## src/rtl/alu_pkg.sv

```systemverilog
// rtl/alu_pkg.sv - shared types, flag indices and saturation helpers for alu_multicycle
// Contents:
//   alu_op_e     4-bit opcode encoding (11..15 unused / illegal)
//   alu_state_e  execute FSM state (IDLE, MUL_RUN)
//   FLAG_Z/V/N   bit positions inside the {Z, V, N} flag register
//   sat_max/min  two's-complement saturation bounds for a w-bit signed value,
//                returned in the low w bits of a 64-bit word
package alu_pkg;

    typedef enum logic [3:0] {
        OP_ADD    = 4'd0,
        OP_SUB    = 4'd1,
        OP_XOR    = 4'd2,
        OP_RED    = 4'd3,
        OP_SLL    = 4'd4,
        OP_SRA    = 4'd5,
        OP_ROR    = 4'd6,
        OP_PADDSB = 4'd7,
        OP_LLB    = 4'd8,
        OP_LHB    = 4'd9,
        OP_MUL    = 4'd10
    } alu_op_e;

    typedef enum logic {
        ST_IDLE    = 1'b0,
        ST_MUL_RUN = 1'b1
    } alu_state_e;

    localparam int FLAG_Z = 2;
    localparam int FLAG_V = 1;
    localparam int FLAG_N = 0;

    function automatic logic [63:0] sat_max(input int w);
        return (64'd1 << (w - 1)) - 64'd1;
    endfunction

    function automatic logic [63:0] sat_min(input int w);
        return 64'd1 << (w - 1);
    endfunction

endpackage

```

## src/rtl/alu_mul_iter.sv

```systemverilog
// rtl/alu_mul_iter.sv - iterative signed multiplier (magnitude shift-add, sign fixed at the end)
// Ports:
//   clk, rst_n  clock, synchronous active-low reset (aborts a multiply in flight)
//   start_i     load operands; the first partial product is added on this same edge
//   a_i, b_i    signed WIDTH-bit operands, sampled only when start_i is high
//   done_o      one-cycle pulse, high in the cycle after the last of WIDTH iterations
//   prod_o      full 2*WIDTH-bit signed product, valid while done_o is high
module alu_mul_iter #(
    parameter int WIDTH = 16
) (
    input  logic                 clk,
    input  logic                 rst_n,
    input  logic                 start_i,
    input  logic [WIDTH-1:0]     a_i,
    input  logic [WIDTH-1:0]     b_i,
    output logic                 done_o,
    output logic [2*WIDTH-1:0]   prod_o
);

    localparam int CW = $clog2(WIDTH) + 1;

    logic [WIDTH-1:0]   a_mag;
    logic [WIDTH-1:0]   b_mag;
    logic [2*WIDTH-1:0] mcand_q;
    logic [WIDTH-1:0]   mplier_q;
    logic [2*WIDTH-1:0] acc_q;
    logic [CW-1:0]      cnt_q;
    logic               run_q;
    logic               neg_q;
    logic               done_q;

    // Magnitudes fit in WIDTH unsigned bits, including the most negative value.
    assign a_mag = a_i[WIDTH-1] ? -a_i : a_i;
    assign b_mag = b_i[WIDTH-1] ? -b_i : b_i;

    // Iteration 1 happens on the start edge so that WIDTH iterations finish
    // one edge before the owner writes its result register.
    always_ff @(posedge clk) begin
        if (!rst_n) begin
            mcand_q  <= '0;
            mplier_q <= '0;
            acc_q    <= '0;
            cnt_q    <= '0;
            run_q    <= 1'b0;
            neg_q    <= 1'b0;
            done_q   <= 1'b0;
        end else begin
            done_q <= 1'b0;
            if (start_i) begin
                acc_q    <= b_mag[0] ? {{WIDTH{1'b0}}, a_mag} : '0;
                mcand_q  <= {{(WIDTH-1){1'b0}}, a_mag, 1'b0};
                mplier_q <= {1'b0, b_mag[WIDTH-1:1]};
                cnt_q    <= CW'(1);
                run_q    <= 1'b1;
                neg_q    <= a_i[WIDTH-1] ^ b_i[WIDTH-1];
            end else if (run_q) begin
                acc_q    <= acc_q + (mplier_q[0] ? mcand_q : '0);
                mcand_q  <= mcand_q << 1;
                mplier_q <= mplier_q >> 1;
                cnt_q    <= cnt_q + 1'b1;
                if (cnt_q == CW'(WIDTH - 1)) begin
                    run_q  <= 1'b0;
                    done_q <= 1'b1;
                end
            end
        end
    end

    assign done_o = done_q;
    assign prod_o = neg_q ? -acc_q : acc_q;

endmodule

```

## src/rtl/alu_multicycle.sv

```systemverilog
// rtl/alu_multicycle.sv - EX-stage ALU with registered result, Z/V/N flag register and optional iterative MUL
// Configuration macro: ALU_MUL_EN (defined: MUL via alu_mul_iter; undefined: opcode 10 is illegal)
// Ports:
//   clk, rst_n          clock, synchronous active-low reset
//   in_valid, in_ready  operation handshake; accepted when both high at a rising edge
//   op                  opcode (alu_pkg::alu_op_e)
//   src1, src2          operands (src1 also immediate / shift amount, src2 also shift data)
//   out_valid           one-cycle pulse marking result/flags for the completed op
//   result              registered result
//   flags               flag register {Z, V, N}, always reflects the last completed op
//   busy                multiply in progress (inverse of in_ready)
module alu_multicycle
    import alu_pkg::*;
#(
    parameter int WIDTH = 16,
    parameter int LANE  = 4
) (
    input  logic             clk,
    input  logic             rst_n,
    input  logic             in_valid,
    output logic             in_ready,
    input  logic [3:0]       op,
    input  logic [WIDTH-1:0] src1,
    input  logic [WIDTH-1:0] src2,
    output logic             out_valid,
    output logic [WIDTH-1:0] result,
    output logic [2:0]       flags,
    output logic             busy
);

    localparam int SHW = $clog2(WIDTH);
    localparam int HW  = WIDTH / 2;

    localparam logic [63:0]      MAX_W = sat_max(WIDTH);
    localparam logic [63:0]      MIN_W = sat_min(WIDTH);
    localparam logic [63:0]      MAX_L = sat_max(LANE);
    localparam logic [63:0]      MIN_L = sat_min(LANE);
    localparam logic [WIDTH-1:0] SMAX  = MAX_W[WIDTH-1:0];
    localparam logic [WIDTH-1:0] SMIN  = MIN_W[WIDTH-1:0];
    localparam logic [LANE-1:0]  LMAX  = MAX_L[LANE-1:0];
    localparam logic [LANE-1:0]  LMIN  = MIN_L[LANE-1:0];

    alu_op_e    op_e;
    alu_state_e state_q, state_d;

    logic [WIDTH-1:0]   result_q, result_d;
    logic [2:0]         flags_q, flags_d;
    logic               out_valid_q, out_valid_d;

    logic               accept;
    logic               is_mul_op;
    logic               mul_done;
    logic [2*WIDTH-1:0] mul_prod;
    logic               mul_fits;
    logic [WIDTH-1:0]   mul_res;

    logic [SHW-1:0]     shamt;
    logic [WIDTH:0]     add_sum;
    logic [WIDTH:0]     sub_diff;
    logic [WIDTH-1:0]   red_sum;
    logic [WIDTH-1:0]   padd_res;
    logic [LANE:0]      lane_sum;
    logic [WIDTH-1:0]   alu_res;
    logic               alu_v;
    logic               upd_zvn;
    logic               upd_z;

    assign op_e   = alu_op_e'(op);
    assign shamt  = src1[SHW-1:0];
    assign accept = in_valid & in_ready;

`ifdef ALU_MUL_EN
    assign is_mul_op = (op_e == OP_MUL);
    assign in_ready  = (state_q == ST_IDLE);

    alu_mul_iter #(
        .WIDTH (WIDTH)
    ) u_mul (
        .clk     (clk),
        .rst_n   (rst_n),
        .start_i (accept & is_mul_op),
        .a_i     (src1),
        .b_i     (src2),
        .done_o  (mul_done),
        .prod_o  (mul_prod)
    );
`else
    assign is_mul_op = 1'b0;
    assign in_ready  = 1'b1;
    assign mul_done  = 1'b0;
    assign mul_prod  = '0;
`endif

    // The product fits in signed WIDTH when its top WIDTH+1 bits are all equal.
    assign mul_fits = (&mul_prod[2*WIDTH-1:WIDTH-1]) | ~(|mul_prod[2*WIDTH-1:WIDTH-1]);
    assign mul_res  = mul_fits ? mul_prod[WIDTH-1:0] : (mul_prod[2*WIDTH-1] ? SMIN : SMAX);

    // Single-cycle datapaths. Sums are one bit wider than the operands; a
    // disagreement between the top two bits is signed overflow.
    always_comb begin
        add_sum  = {src1[WIDTH-1], src1} + {src2[WIDTH-1], src2};
        sub_diff = {src1[WIDTH-1], src1} - {src2[WIDTH-1], src2};
        // Four signed halves need only HW+2 bits, so WIDTH-bit arithmetic is exact.
        red_sum  = {{HW{src1[WIDTH-1]}}, src1[WIDTH-1:HW]} + {{HW{src1[HW-1]}}, src1[HW-1:0]}
                 + {{HW{src2[WIDTH-1]}}, src2[WIDTH-1:HW]} + {{HW{src2[HW-1]}}, src2[HW-1:0]};

        padd_res = '0;
        lane_sum = '0;
        for (int i = 0; i < WIDTH / LANE; i++) begin
            lane_sum = {src1[i*LANE+LANE-1], src1[i*LANE +: LANE]}
                     + {src2[i*LANE+LANE-1], src2[i*LANE +: LANE]};
            if (lane_sum[LANE] != lane_sum[LANE-1]) begin
                padd_res[i*LANE +: LANE] = lane_sum[LANE] ? LMIN : LMAX;
            end else begin
                padd_res[i*LANE +: LANE] = lane_sum[LANE-1:0];
            end
        end

        alu_res = '0;
        alu_v   = 1'b0;
        upd_zvn = 1'b0;
        upd_z   = 1'b0;
        case (op_e)
            OP_ADD: begin
                alu_v   = add_sum[WIDTH] ^ add_sum[WIDTH-1];
                alu_res = alu_v ? (add_sum[WIDTH] ? SMIN : SMAX) : add_sum[WIDTH-1:0];
                upd_zvn = 1'b1;
            end
            OP_SUB: begin
                alu_v   = sub_diff[WIDTH] ^ sub_diff[WIDTH-1];
                alu_res = alu_v ? (sub_diff[WIDTH] ? SMIN : SMAX) : sub_diff[WIDTH-1:0];
                upd_zvn = 1'b1;
            end
            OP_XOR: begin
                alu_res = src1 ^ src2;
                upd_z   = 1'b1;
            end
            OP_RED:    alu_res = red_sum;
            OP_SLL: begin
                alu_res = src2 << shamt;
                upd_z   = 1'b1;
            end
            OP_SRA: begin
                alu_res = $signed(src2) >>> shamt;
                upd_z   = 1'b1;
            end
            OP_ROR: begin
                // A zero amount shifts the left term out entirely, leaving src2.
                alu_res = (src2 >> shamt) | (src2 << (WIDTH - int'(shamt)));
                upd_z   = 1'b1;
            end
            OP_PADDSB: alu_res = padd_res;
            OP_LLB:    alu_res = {src2[WIDTH-1:HW], src1[HW-1:0]};
            OP_LHB:    alu_res = {src1[HW-1:0], src2[HW-1:0]};
            default:   alu_res = '0;
        endcase
    end

    always_comb begin
        state_d     = state_q;
        result_d    = result_q;
        flags_d     = flags_q;
        out_valid_d = 1'b0;
        case (state_q)
            ST_IDLE: begin
                if (accept && is_mul_op) begin
                    state_d = ST_MUL_RUN;
                end else if (accept) begin
                    out_valid_d = 1'b1;
                    result_d    = alu_res;
                    if (upd_zvn) begin
                        flags_d[FLAG_Z] = (alu_res == '0);
                        flags_d[FLAG_V] = alu_v;
                        flags_d[FLAG_N] = alu_res[WIDTH-1];
                    end else if (upd_z) begin
                        flags_d[FLAG_Z] = (alu_res == '0);
                    end
                end
            end
            ST_MUL_RUN: begin
                if (mul_done) begin
                    state_d         = ST_IDLE;
                    out_valid_d     = 1'b1;
                    result_d        = mul_res;
                    flags_d[FLAG_Z] = (mul_res == '0);
                    flags_d[FLAG_V] = ~mul_fits;
                    flags_d[FLAG_N] = mul_res[WIDTH-1];
                end
            end
            default: state_d = ST_IDLE;
        endcase
    end

    always_ff @(posedge clk) begin
        if (!rst_n) begin
            state_q     <= ST_IDLE;
            result_q    <= '0;
            flags_q     <= 3'b000;
            out_valid_q <= 1'b0;
        end else begin
            state_q     <= state_d;
            result_q    <= result_d;
            flags_q     <= flags_d;
            out_valid_q <= out_valid_d;
        end
    end

    assign result    = result_q;
    assign flags     = flags_q;
    assign out_valid = out_valid_q;
    assign busy      = ~in_ready;

endmodule

```

## config.mk

```make
export PLATFORM = asap7
export DESIGN_NAME = alu_multicycle
export DESIGN_NICKNAME = d
export VERILOG_FILES = /design/src/rtl/alu_pkg.sv /design/src/rtl/alu_mul_iter.sv /design/src/rtl/alu_multicycle.sv
export SDC_FILE = /design/constraint.sdc
export NUM_CORES = 1
export LEC_CHECK = 0
export ABC_AREA = 1
export BUFFER_PORTS_ARGS = -buffer_cell BUFx2_ASAP7_75t_R
export CAP_MARGIN = 25
export CORE_ASPECT_RATIO = 0.75
export CORE_MARGIN = 3
export CORE_UTILIZATION = 45
export CORNER = TC
export CTS_CLUSTER_DIAMETER = 10
export CTS_CLUSTER_SIZE = 8
export DETAILED_ROUTE_END_ITERATION = 10
export HOLD_SLACK_MARGIN = 12.0
export PLACE_DENSITY = 0.76
export SETUP_SLACK_MARGIN = 15.0
export SYNTH_ARGS = -nofsm -noshare
export SYNTH_HDL_FRONTEND = slang
export SYNTH_SLANG_ARGS = --single-unit
```

## constraint.sdc

```tcl
# times in ps, capacitances in fF
create_clock -name clk -period 720 [get_ports clk]
set_input_delay 72 -clock clk [delete_from_list [all_inputs] [get_ports clk]]
set_output_delay 72 -clock clk [all_outputs]
set_load 2 [all_outputs]
```

# [Word-level counts from Yosys, hierarchy flattened]
# Cells that the tools add are included.
[word_totals] mem_count=0 ff_bits=21 latch_bits=0 output_inout_bits=22 rom_bits=0 inputBits=39 wordCells=73 ramBits=0
[classes] reduce_logical=7 multipliers=0 n_div=0 n_mux=26 eq_ne=16 shift=4 n_lt_le_gt_ge=0 bitwise=5 n_addsub=10
[op_table] op="one-hot mux 16 bit (10 select lines)" n=1
[op_table] op="two-way mux 16 bit" n=6
[op_table] op="two-way mux 4 bit" n=8
[op_table] op="left shift 16 x 32 -> 16 bit" n=1
[op_table] op="adder 4 x 4 -> 5 bit" n=4
[op_table] op="adder 16 x 16 -> 17 bit" n=1
[op_table] op="subtractor 16 x 16 -> 17 bit" n=1
[op_table] op="equality test 4 x 3 -> 1 bit, second input constant" n=4
[op_table] op="zero test 16 bit" n=1
[op_table] op="bitwise OR 16 bit" n=1
[op_table] op="left shift 16 x 4 -> 16 bit" n=1
[op_table] op=">> shifter 16 x 4 -> 16 bit" n=1
[op_table] op=">>> shifter 16 x 4 -> 16 bit" n=1
[op_table] op="XOR 16 bit" n=1
[op_table] op="adder 10 x 8 -> 11 bit" n=1
[op_table] op="adder 9 x 8 -> 10 bit" n=1
[op_table] op="adder 8 x 8 -> 9 bit" n=1
[op_table] op="equality test 4 x 2 -> 1 bit, second input constant" n=2
[op_table] op="equality test 4 bit, second input constant" n=2
[op_table] op="two-way mux 3 bit" n=2
[op_table] op="one-hot mux 1 bit (2 select lines)" n=3
[op_table] op="AND reduction 3 bit" n=2
[op_table] op="subtractor 5 x 4 -> 6 bit, first input constant" n=1
[op_table] op="two-way mux 1 bit" n=5
[op_table] op="11 further kinds" n=16

# [Logic depth before layout (Yosys ltp)]
# Gate-level depths: netlist of the first run.
[logic_depth] ltp_word=9 ltp_mapped=32 depth_no_buf=30

# [Worst setup path after synthesis of the first run]
# No wires, ideal clock.
[synth_timing] path_type="in2reg" start="in src1[1]" end="reg flags_q[2] (netlist: flags[2])" setup_ps=8.0 arrival_ps=717.5 required_time_ps=712.0 path_buffers=2 cell_stages=30 setup_slack_ps=-5.5 cell_sequence="BUFx6f > INVx1 > BUFx2 > FAx1 > INVx1 > FAx1 > INVx1 > NOR2x1 > NAND3x1 > AOI21x1 > OAI21x1 > AND2x4 > INVx1 > FAx1 > NOR2x1 > AND3x1 > INVx1 > OA21x2 > NAND2x1 > NOR2x1 > NAND2x1 > NOR2x1 > NAND3x1 > NOR2x1 > NAND2x1 > NOR2x1 > NAND2x1 > NOR2x1 > NAND3x1 > AOI21x1"
[synth_via] elab_chain_len=9 elab_cells_between_ends=28 cone_classes="7 x add/sub; 1 x eq/ne; 4 x shift; 11 x mux; 4 x bitwise; 1 x reduce/logical"
[synth_rtl] item="from (decl)" line_no="alu_multicycle.sv:23" text="input logic [WIDTH-1:0] src1,"
[synth_rtl] item="adder 8 x 8 -> 9 bit, or another cell as far along" line_no="alu_multicycle.sv:104" text="red_sum = {{HW{src1[WIDTH-1]}}, src1[WIDTH-1:HW]} + {{HW{src1[HW-1]}}, src1[HW-1:0]}"
[synth_rtl] item="adder 9 x 8 -> 10 bit, or another cell as far along" line_no="alu_multicycle.sv:105" text="+ {{HW{src2[WIDTH-1]}}, src2[WIDTH-1:HW]} + {{HW{src2[HW-1]}}, src2[HW-1:0]};"
[synth_rtl] item="adder 10 x 8 -> 11 bit, or another cell as far along" line_no="alu_multicycle.sv:105"
[synth_rtl] item="one-hot mux 16 bit (10 select lines) (*)" line_no="alu_multicycle.sv:123" text="case (op_e)"
[synth_rtl] item="zero test 16 bit (*)" line_no="alu_multicycle.sv:172, alu_multicycle.sv:176"
[synth_rtl] item="two-way mux 1 bit" line_no="alu_multicycle.sv:175" text="end else if (upd_z) begin"
[synth_rtl] item="two-way mux 1 bit (*)" line_no="alu_multicycle.sv:171" text="if (upd_zvn) begin"
[synth_rtl] item="two-way mux 3 bit (*)" line_no="alu_multicycle.sv:168" text="end else if (accept) begin"
[synth_rtl] item="two-way mux 3 bit (*)" line_no="alu_multicycle.sv:164" text="case (state_q)"
[synth_rtl] item="to (signal assigned)" line_no="alu_multicycle.sv:203" text="flags_q <= flags_d;"
[synth_rtl] item="to (decl)" line_no="alu_multicycle.sv:47" text="logic [2:0] flags_q, flags_d;"
# Mark *: on every way between the ends. The rest lies on a longest branch, timed or not. The select of a mux whose other input is x is not followed.
# A chain may end at the register's enable or synchronous reset.

# [Worst setup path in the final report of the first run]
[layout_timing] start="in src1[0]" end="reg flags_q[2] (netlist: flags[2])"
# The elaborated chain is that of the path after synthesis.

==> results of run 1 <==
==> per-layer routing <==
metal | wire length [um] | global-route usage
M2 | 1160 | 0.199
M3 | 1330 | 0.132
M4 | 790 | 0.0546
M5 | 33 | 0.00561
M6 | 1 | 0
M7 | 0 | 0
==> placed cells by master, fill, tap and decap left out, drive strengths merged, types with 20 or more instances in the layout <==
master,count
NAND2,194
INV,165
AOI21,105
XOR2,36
NOR2,119
BUF,74
FA,27
NAND3,33
OAI21,101
AO21,72
AND3,22
OA21,42
DFFHQN,20
AND2,57
==> power groups by stage <==
stage	combinational, mW	sequential, mW	clock [mW]
after global routing	0.253	0.0369	0.0217
after detailed placement	0.241	0.0382	0
after floorplan	0.209	0.0380	0
after CTS	0.241	0.0368	0.0205
final	0.244	0.0368	0.0205
after global placement	0.239	0.0382	0
==> through the flow <==
stage          utilization  power (mW)  std cells
4_1_cts              0.478       0.299       1245
6_report             0.478       0.301       1245
3_5_place_dp         0.476       0.279       1241
2_1_floorplan            -       0.247       1125
3_3_place_gp         0.476       0.277       1241
5_1_grt              0.478       0.312       1245
==> worst max-delay path by stage <==
| stage | startpoint | to | slack, ps |
|---|---|---|---|
| global route | src1[0] | flags[2] | 46 |
| detailed placement | src1[0] | flags[2] | 20 |
| CTS | src1[0] | flags[2] | 75 |
| global placement | src1[0] | flags[2] | 31 |
| floorplan | src1[0] | flags[2] | 20 |
| finish | src1[0] | flags[2] | 63 |
==> registers in the layout (all words and copies together) (netlist names) <==
name	count
flags	3
out_valid	1
result	16
==> cell type report <==
class,count,area share
well taps,100,0.0245
flip-flops and latches,20,0.0491
inverters,165,0.0637
repair buffers,70,0.0444
multi-input cells,884,0.814
clock buffers,4,0.00356
tie cells,2,0.000736
==> cell families after synthesis <==
family / after synthesis / synth area share
adders and majority gates: 32 / 0.0535
xor gates and xnor gates: 41 / 0.0571
other: 2 / 0.000759
and+or+nand+nor: 458 / 0.384
buffers and inverters: 219 / 0.109
DFF: 20 / 0.0506
AOI/OAI and AO/OA: 353 / 0.345
==> flow_metrics.tcl, run 1 <==
set metrics [dict create \
    run_status "completed" \
    critPathCaptureType "flip-flop" \
    routed-via-count 9980 \
    hold_path.startpoint "in_valid" \
    rr_worst_depth 3 \
    synth.net_count 1191 \
    vdd_ir_drop_max_mv 0.832 \
    timing.critical_path.slowest_stage_cell "FAx1_ASAP7_75t_R" \
    tritoncts "done" \
    worst-r2r-setup-slack_ps 600 \
    fin_worst_hold_slack_ps 55.5 \
    drt_first_pass_iters 4 \
    fill_cells 1319 \
    cp_num_cells 31 \
    antenna_cells_inserted 0 \
    p_leak_nw 89.3 \
    cts_root_buffer "BUFx4_ASAP7_75t_R" \
    synth_common_cells "188 x NAND2x1_ASAP7_75t_R, 149 x INVx1_ASAP7_75t_R, 110 x NOR2x1_ASAP7_75t_R" \
    share_comb_of_total_power 0.810 \
    critical_path_class "input pin to flip-flop" \
    worst_path_dominant_cell_family "simple AND/OR/NAND/NOR gates" \
    placementRows 50 \
    p_int_mw 0.137 \
    timing.clock.skew_ps 0 \
    yosysWarnings 1 \
    timing.hold.worst_endpoint "result[15]" \
    ctsLongestPathBuffers 2 \
    relSlewSlack 0.494 \
    crit_path_frequent_cell "NOR2x1_ASAP7_75t_R" \
    post_synth_main_area_contributors "NAND2x1_ASAP7_75t_R 14%, AOI21x1_ASAP7_75t_R 11%, OAI21x1_ASAP7_75t_R 10%" \
    seqCellArea_sq_um 5.83 \
    period_share 0.912 \
    die_area_sq_um 486 \
    clkLatencyLatePin_ps 52 \
    numCtsBuffers 3 \
    p_clk_frac 0.068 \
    totalNegativeSetupSlack_ps 0 \
    postSynthRegisterBits 20 \
    hold_viol_final 0 \
    syn_to_final_growth_pct 3.11 \
    die_w_um 24.5 \
    yosysTopAreaCell "NAND2x1_ASAP7_75t_R" \
    critPathArrivalTime_ps 704 \
    grt_use_total 0.0798 \
    chipHeight_um 19.9 \
    finalWorstPathRequiredPeriod_ps 657 \
    power.share.sequential 0.122 \
    layout.cell_area.non_filler_sq_um 119 \
    setup-violations-final 0 \
    hp-class "input pin to flip-flop" \
    final_gp_congestion 0.655 \
    post-place-ws_ps 19.9 \
    pwr_density_cell_nw_per_um2 2540 \
    timing.rr.end "result[4]" \
    via_per_inst 8.02 \
    post-route-drc-count 0 \
    initial_utilization 0.464 \
    cts.sinks 20 \
    crit_buf_inv 7 \
    synthDominantCellAreaShare 0.143 \
    worst_slack_ps 63.3 \
    first_iter_violations 210 \
    placement.cell_area_sq_um 118 \
    synth_sequential_area_ratio 0.0506 \
    synth.cell_area_sq_um 115 \
    postSynthAreaPerCell_sq_um 0.102 \
    cts-resized-gates 0 \
    wire_length_of_the_first_global_routing_pass_um 4910 \
    unrepaired_setup_endpoints_after_global_routing "no" \
    worstReg2RegStart "result[4]" \
    ioPinCount 61 \
    worst-path-max-fanout 5 \
    detail_route.wirelength_um 3320 \
    postCtsSetupRepairBufs 0 \
    slew_viol_final 0 \
    core_area_sq_um 249 \
    buffer_ports.inserted 58 \
    synth.distinct_cells 40 \
    post_synth_inst_count 1125 \
    pin_count_of_the_biggest_net_entering_global_routing 41 \
    switchingPower_mw 0.164 \
    tightestPinTransition_ps 162 \
    cp_slowest_stage_delay_ps 57 \
    highest_clock_rate_ghz 1.52 \
    ys_dominant_reg_cell "DFFHQNx1_ASAP7_75t_R" \
    hold_path_depth 2 \
    fraction_of_final_layout_cells_sized_beyond_drive_strength_1 0.231 \
    netSwitchingFraction 0.544 \
    first_global_vias 8427 \
    timing.critical_path.required_ps 767 \
    multiInputGateArea_sq_um 96.7 \
    overflow 0 \
    clk_pin_slew_ps 22 \
    hpwl_um 2810 \
    ctsHtreeMaxLevel 1 \
    yosys.cell_count.top_type "NAND2x1_ASAP7_75t_R" \
    number_of_buffers_inserted_for_hold_repair_after_clock_tree_synthesis 0 \
    final_nets 1212 \
    synth_async_sr_flop_share 0 \
    drtAntennaViolNets 0 \
    cp-start-kind "input pin" \
    number_of_maximum_capacitance_violations 0 \
    routedWlPerCell_um 2.66 \
]
(Power assumes the default switching activity.)
==> run 2: changes to the inputs <==
--- a/config.mk
+++ b/config.mk
@@ -5,18 +5,17 @@
 export SDC_FILE = /design/constraint.sdc
 export NUM_CORES = 1
 export LEC_CHECK = 0
-export ABC_AREA = 1
 export BUFFER_PORTS_ARGS = -buffer_cell BUFx2_ASAP7_75t_R
 export CAP_MARGIN = 25
 export CORE_ASPECT_RATIO = 0.75
 export CORE_MARGIN = 3
-export CORE_UTILIZATION = 45
+export CORE_UTILIZATION = 30
 export CORNER = TC
 export CTS_CLUSTER_DIAMETER = 10
 export CTS_CLUSTER_SIZE = 8
 export DETAILED_ROUTE_END_ITERATION = 10
 export HOLD_SLACK_MARGIN = 12.0
-export PLACE_DENSITY = 0.76
+export PLACE_DENSITY = 0.58
 export SETUP_SLACK_MARGIN = 15.0
 export SYNTH_ARGS = -nofsm -noshare
 export SYNTH_HDL_FRONTEND = slang
==> run 2 against run 1 <==
Net effect:
- worst setup slack got worse by 15 ps
- sequential power rose by 1%
- synthesized area fell by 7.8%
- global-route usage fell by 0.93 points
- die area rose by 27%
- wire length rose by 16%
- count of clock-buffer cells in the layout fell by 1
- maximum frequency fell by 2.2%
- synthesized cell count fell by 14%
- sequential share of layout area rose by 0.26 points
- clock power rose by 18%
- clock skew did not move
- largest power group unchanged
- highest routed layer unchanged
==> flow_metrics.tcl, run 2 <==
set metrics [dict create \
    startpoint "src1[0]" \
    worst_path_dominant_cell_family "simple AND/OR/NAND/NOR gates" \
    timing.clock.skew_ps 0 \
    slew_viol_final 0 \
    cp-start-kind "input pin" \
    highest_clock_rate_ghz 1.49 \
    placement.cell_area_sq_um 112 \
    yosysWarnings 1 \
    first_iter_violations 387 \
    drt_first_pass_iters 4 \
    drtAntennaViolNets 0 \
    crit_buf_inv 4 \
    p_clk_frac 0.077 \
    clkLatencyLatePin_ps 44 \
    final_gp_congestion 0.658 \
    timing.critical_path.required_ps 753 \
    detail_route.wirelength_um 3850 \
    switchingPower_mw 0.145 \
    power.share.sequential 0.119 \
    finalWorstPathRequiredPeriod_ps 671 \
    post_place_cells 1121 \
    setup-violations-final 0 \
    rr_worst_depth 2 \
    p_int_mw 0.167 \
    routed-via-count 10500 \
    ctsLongestPathBuffers 2 \
    wl_m3_um 1500 \
    netSwitchingFraction 0.465 \
    core_area_sq_um 346 \
    hold_viol_final 0 \
    critPathCaptureType "flip-flop" \
    synth_common_cells "92 x OA211x2_ASAP7_75t_R, 84 x AO21x1_ASAP7_75t_R, 84 x INVx1_ASAP7_75t_R" \
    worst-path-max-fanout 4 \
    synthDominantCellAreaShare 0.101 \
    overflow 0 \
    layout.cells.most_common "OA211x2_ASAP7_75t_R" \
    initial_utilization 0.307 \
    layout.cell_area.non_filler_sq_um 113 \
    pin_count_of_the_biggest_net_entering_global_routing 84 \
    hpwl_um 3130 \
    post-place-ws_ps 1.89 \
    final_util 0.326 \
    fin_worst_hold_slack_ps 60.4 \
    critPathArrivalTime_ps 704 \
    via_per_inst 9.31 \
    hold_path.startpoint "result[4]" \
    antenna_cells_inserted 0 \
    die_w_um 27.7 \
    ys_dominant_reg_cell "DFFHQNx1_ASAP7_75t_R" \
    routedWlPerCell_um 3.43 \
    yosys.cell_count.top_type "OA211x2_ASAP7_75t_R" \
    postCtsSetupRepairBufs 0 \
    wire_length_of_the_first_global_routing_pass_um 5480 \
    number_of_maximum_capacitance_violations 0 \
    setup.worst_path.end "flags[2]" \
    route.top_layer_used "M6" \
    run_status "completed" \
    die_area_sq_um 618 \
    synth.distinct_cells 48 \
    timing.rr.end "flags[2]" \
    synth.net_count 1039 \
    period_share 0.932 \
    synth.cell_area_sq_um 106 \
    hold_path_depth 1 \
    cp_num_cells 23 \
    postSynthRegisterBits 20 \
    clk_pin_slew_ps 14 \
    power.total_mw 0.312 \
    first_global_vias 8480 \
    cts-resized-gates 0 \
    largest_register_ffs 16 \
    post_synth_inst_count 973 \
    postSynthAreaPerCell_sq_um 0.109 \
    final_cell_mix "92 x OA211x2_ASAP7_75t_R, 84 x AO21x1_ASAP7_75t_R, 82 x INVx1_ASAP7_75t_R" \
    worstReg2RegStart "flags[2]" \
    share_comb_of_total_power 0.804 \
    totalNegativeSetupSlack_ps 0 \
    cp_slowest_stage_delay_ps 53 \
    post-route-drc-count 0 \
    pwr_density_cell_nw_per_um2 2760 \
    tritoncts "done" \
    critical_path_class "input pin to flip-flop" \
    final_nets 1074 \
    crit_path_cell_trace "BUFx2, INVx2, AND2x2, FAx1, INVx1, FAx1, MAJx2, OA211x2, OR4x1, AND2x2, AND3x1, NOR2x1, INVx2, FAx1, NOR2x1, NAND2x1, OA211x2, AND4x1, AND4x1, OA211x2, AND2x2, AND5x1, AO31x2" \
    yosysTopAreaCell "OA211x2_ASAP7_75t_R" \
    non_filler_instance_count_after_layout 1124 \
    placementRows 59 \
    unrepaired_setup_endpoints_after_global_routing "no" \
    tightestPinTransition_ps 246 \
    syn_to_final_growth_pct 6.19 \
    worst-r2r-setup-slack_ps 602 \
    fraction_of_final_layout_cells_sized_beyond_drive_strength_1 0.435 \
    cts.sinks 20 \
    post_synth_main_area_contributors "OA211x2_ASAP7_75t_R 10%, AO21x1_ASAP7_75t_R 6.9%, NAND2x1_ASAP7_75t_R 5.8%" \
    multiInputGateArea_sq_um 90.7 \
    number_of_buffers_inserted_for_hold_repair_after_clock_tree_synthesis 0 \
    numCtsBuffers 3 \
    cts_root_buffer "BUFx8_ASAP7_75t_R" \
    ctsHtreeMaxLevel 1 \
    timing.critical_path.slowest_stage_cell "FAx1_ASAP7_75t_R" \
    vdd_ir_drop_max_mv 1.48 \
    grt_use_total 0.0706 \
    relSlewSlack 0.232 \
    worst_slack_ps 48.7 \
    p_leak_nw 88.6 \
    m4_wirelength_um 858 \
    synth_sequential_area_ratio 0.0549 \
    chipHeight_um 22.3 \
    synth_async_sr_flop_share 0 \
    fill_cells 1664 \
    seqCellArea_sq_um 5.83 \
    route.layer.m2.wl_um 1420 \
    hp-class "flip-flop to flip-flop" \
    ioPinCount 61 \
    buffer_ports.inserted 58 \
]
[run 2: worst min-delay path by stage]
stage,endpoint,slack [ps]
floorplan,result[4],58
finish,result[4],60
global route,result[4],64
global placement,result[14],61
detailed placement,result[4],60
CTS,result[4],62
[run 2: power groups by stage]
stage          registers [mW]  logic [mW]  clock network, mW
2_1_floorplan          0.0381       0.202                  0
3_3_place_gp           0.0382       0.246                  0
3_5_place_dp           0.0382       0.247                  0
4_1_cts                0.0372       0.247             0.0242
5_1_grt                0.0373       0.259             0.0252
6_report               0.0372       0.251             0.0241
[run 2: logic make-up (layout without fill, tap and decap cells)]
| family | Yosys count | after routing | share of synthesized area |
|---|---|---|---|
| DFF | 20 | 20 | 0.0549 |
| xor gates and xnor gates | 61 | 61 | 0.0920 |
| AOI/OAI and AO/OA | 352 | 352 | 0.391 |
| adders and majority gates | 57 | 57 | 0.0889 |
| and+or+nand+nor | 320 | 320 | 0.282 |
| other | 2 | 2 | 0.000823 |
| buffers and inverters | 161 | 194 | 0.0907 |
[run 2: final cells by class]
class | instances | area share
tie cells | 2 | 0.000775
repair buffers | 103 | 0.0729
flip-flops and latches | 20 | 0.0517
well taps | 118 | 0.0305
clock buffers | 3 | 0.00465
inverters | 88 | 0.0357
multi-input cells | 790 | 0.804
[run 2: layer usage]
metal / vias to the layer above / track usage
M1: 3566 / -
M2: 5662 / 0.181
M3: 1151 / 0.112
M4: 73 / 0.0476
M5: 10 / 0.00662
M6: 0 / 0
M7: - / 0
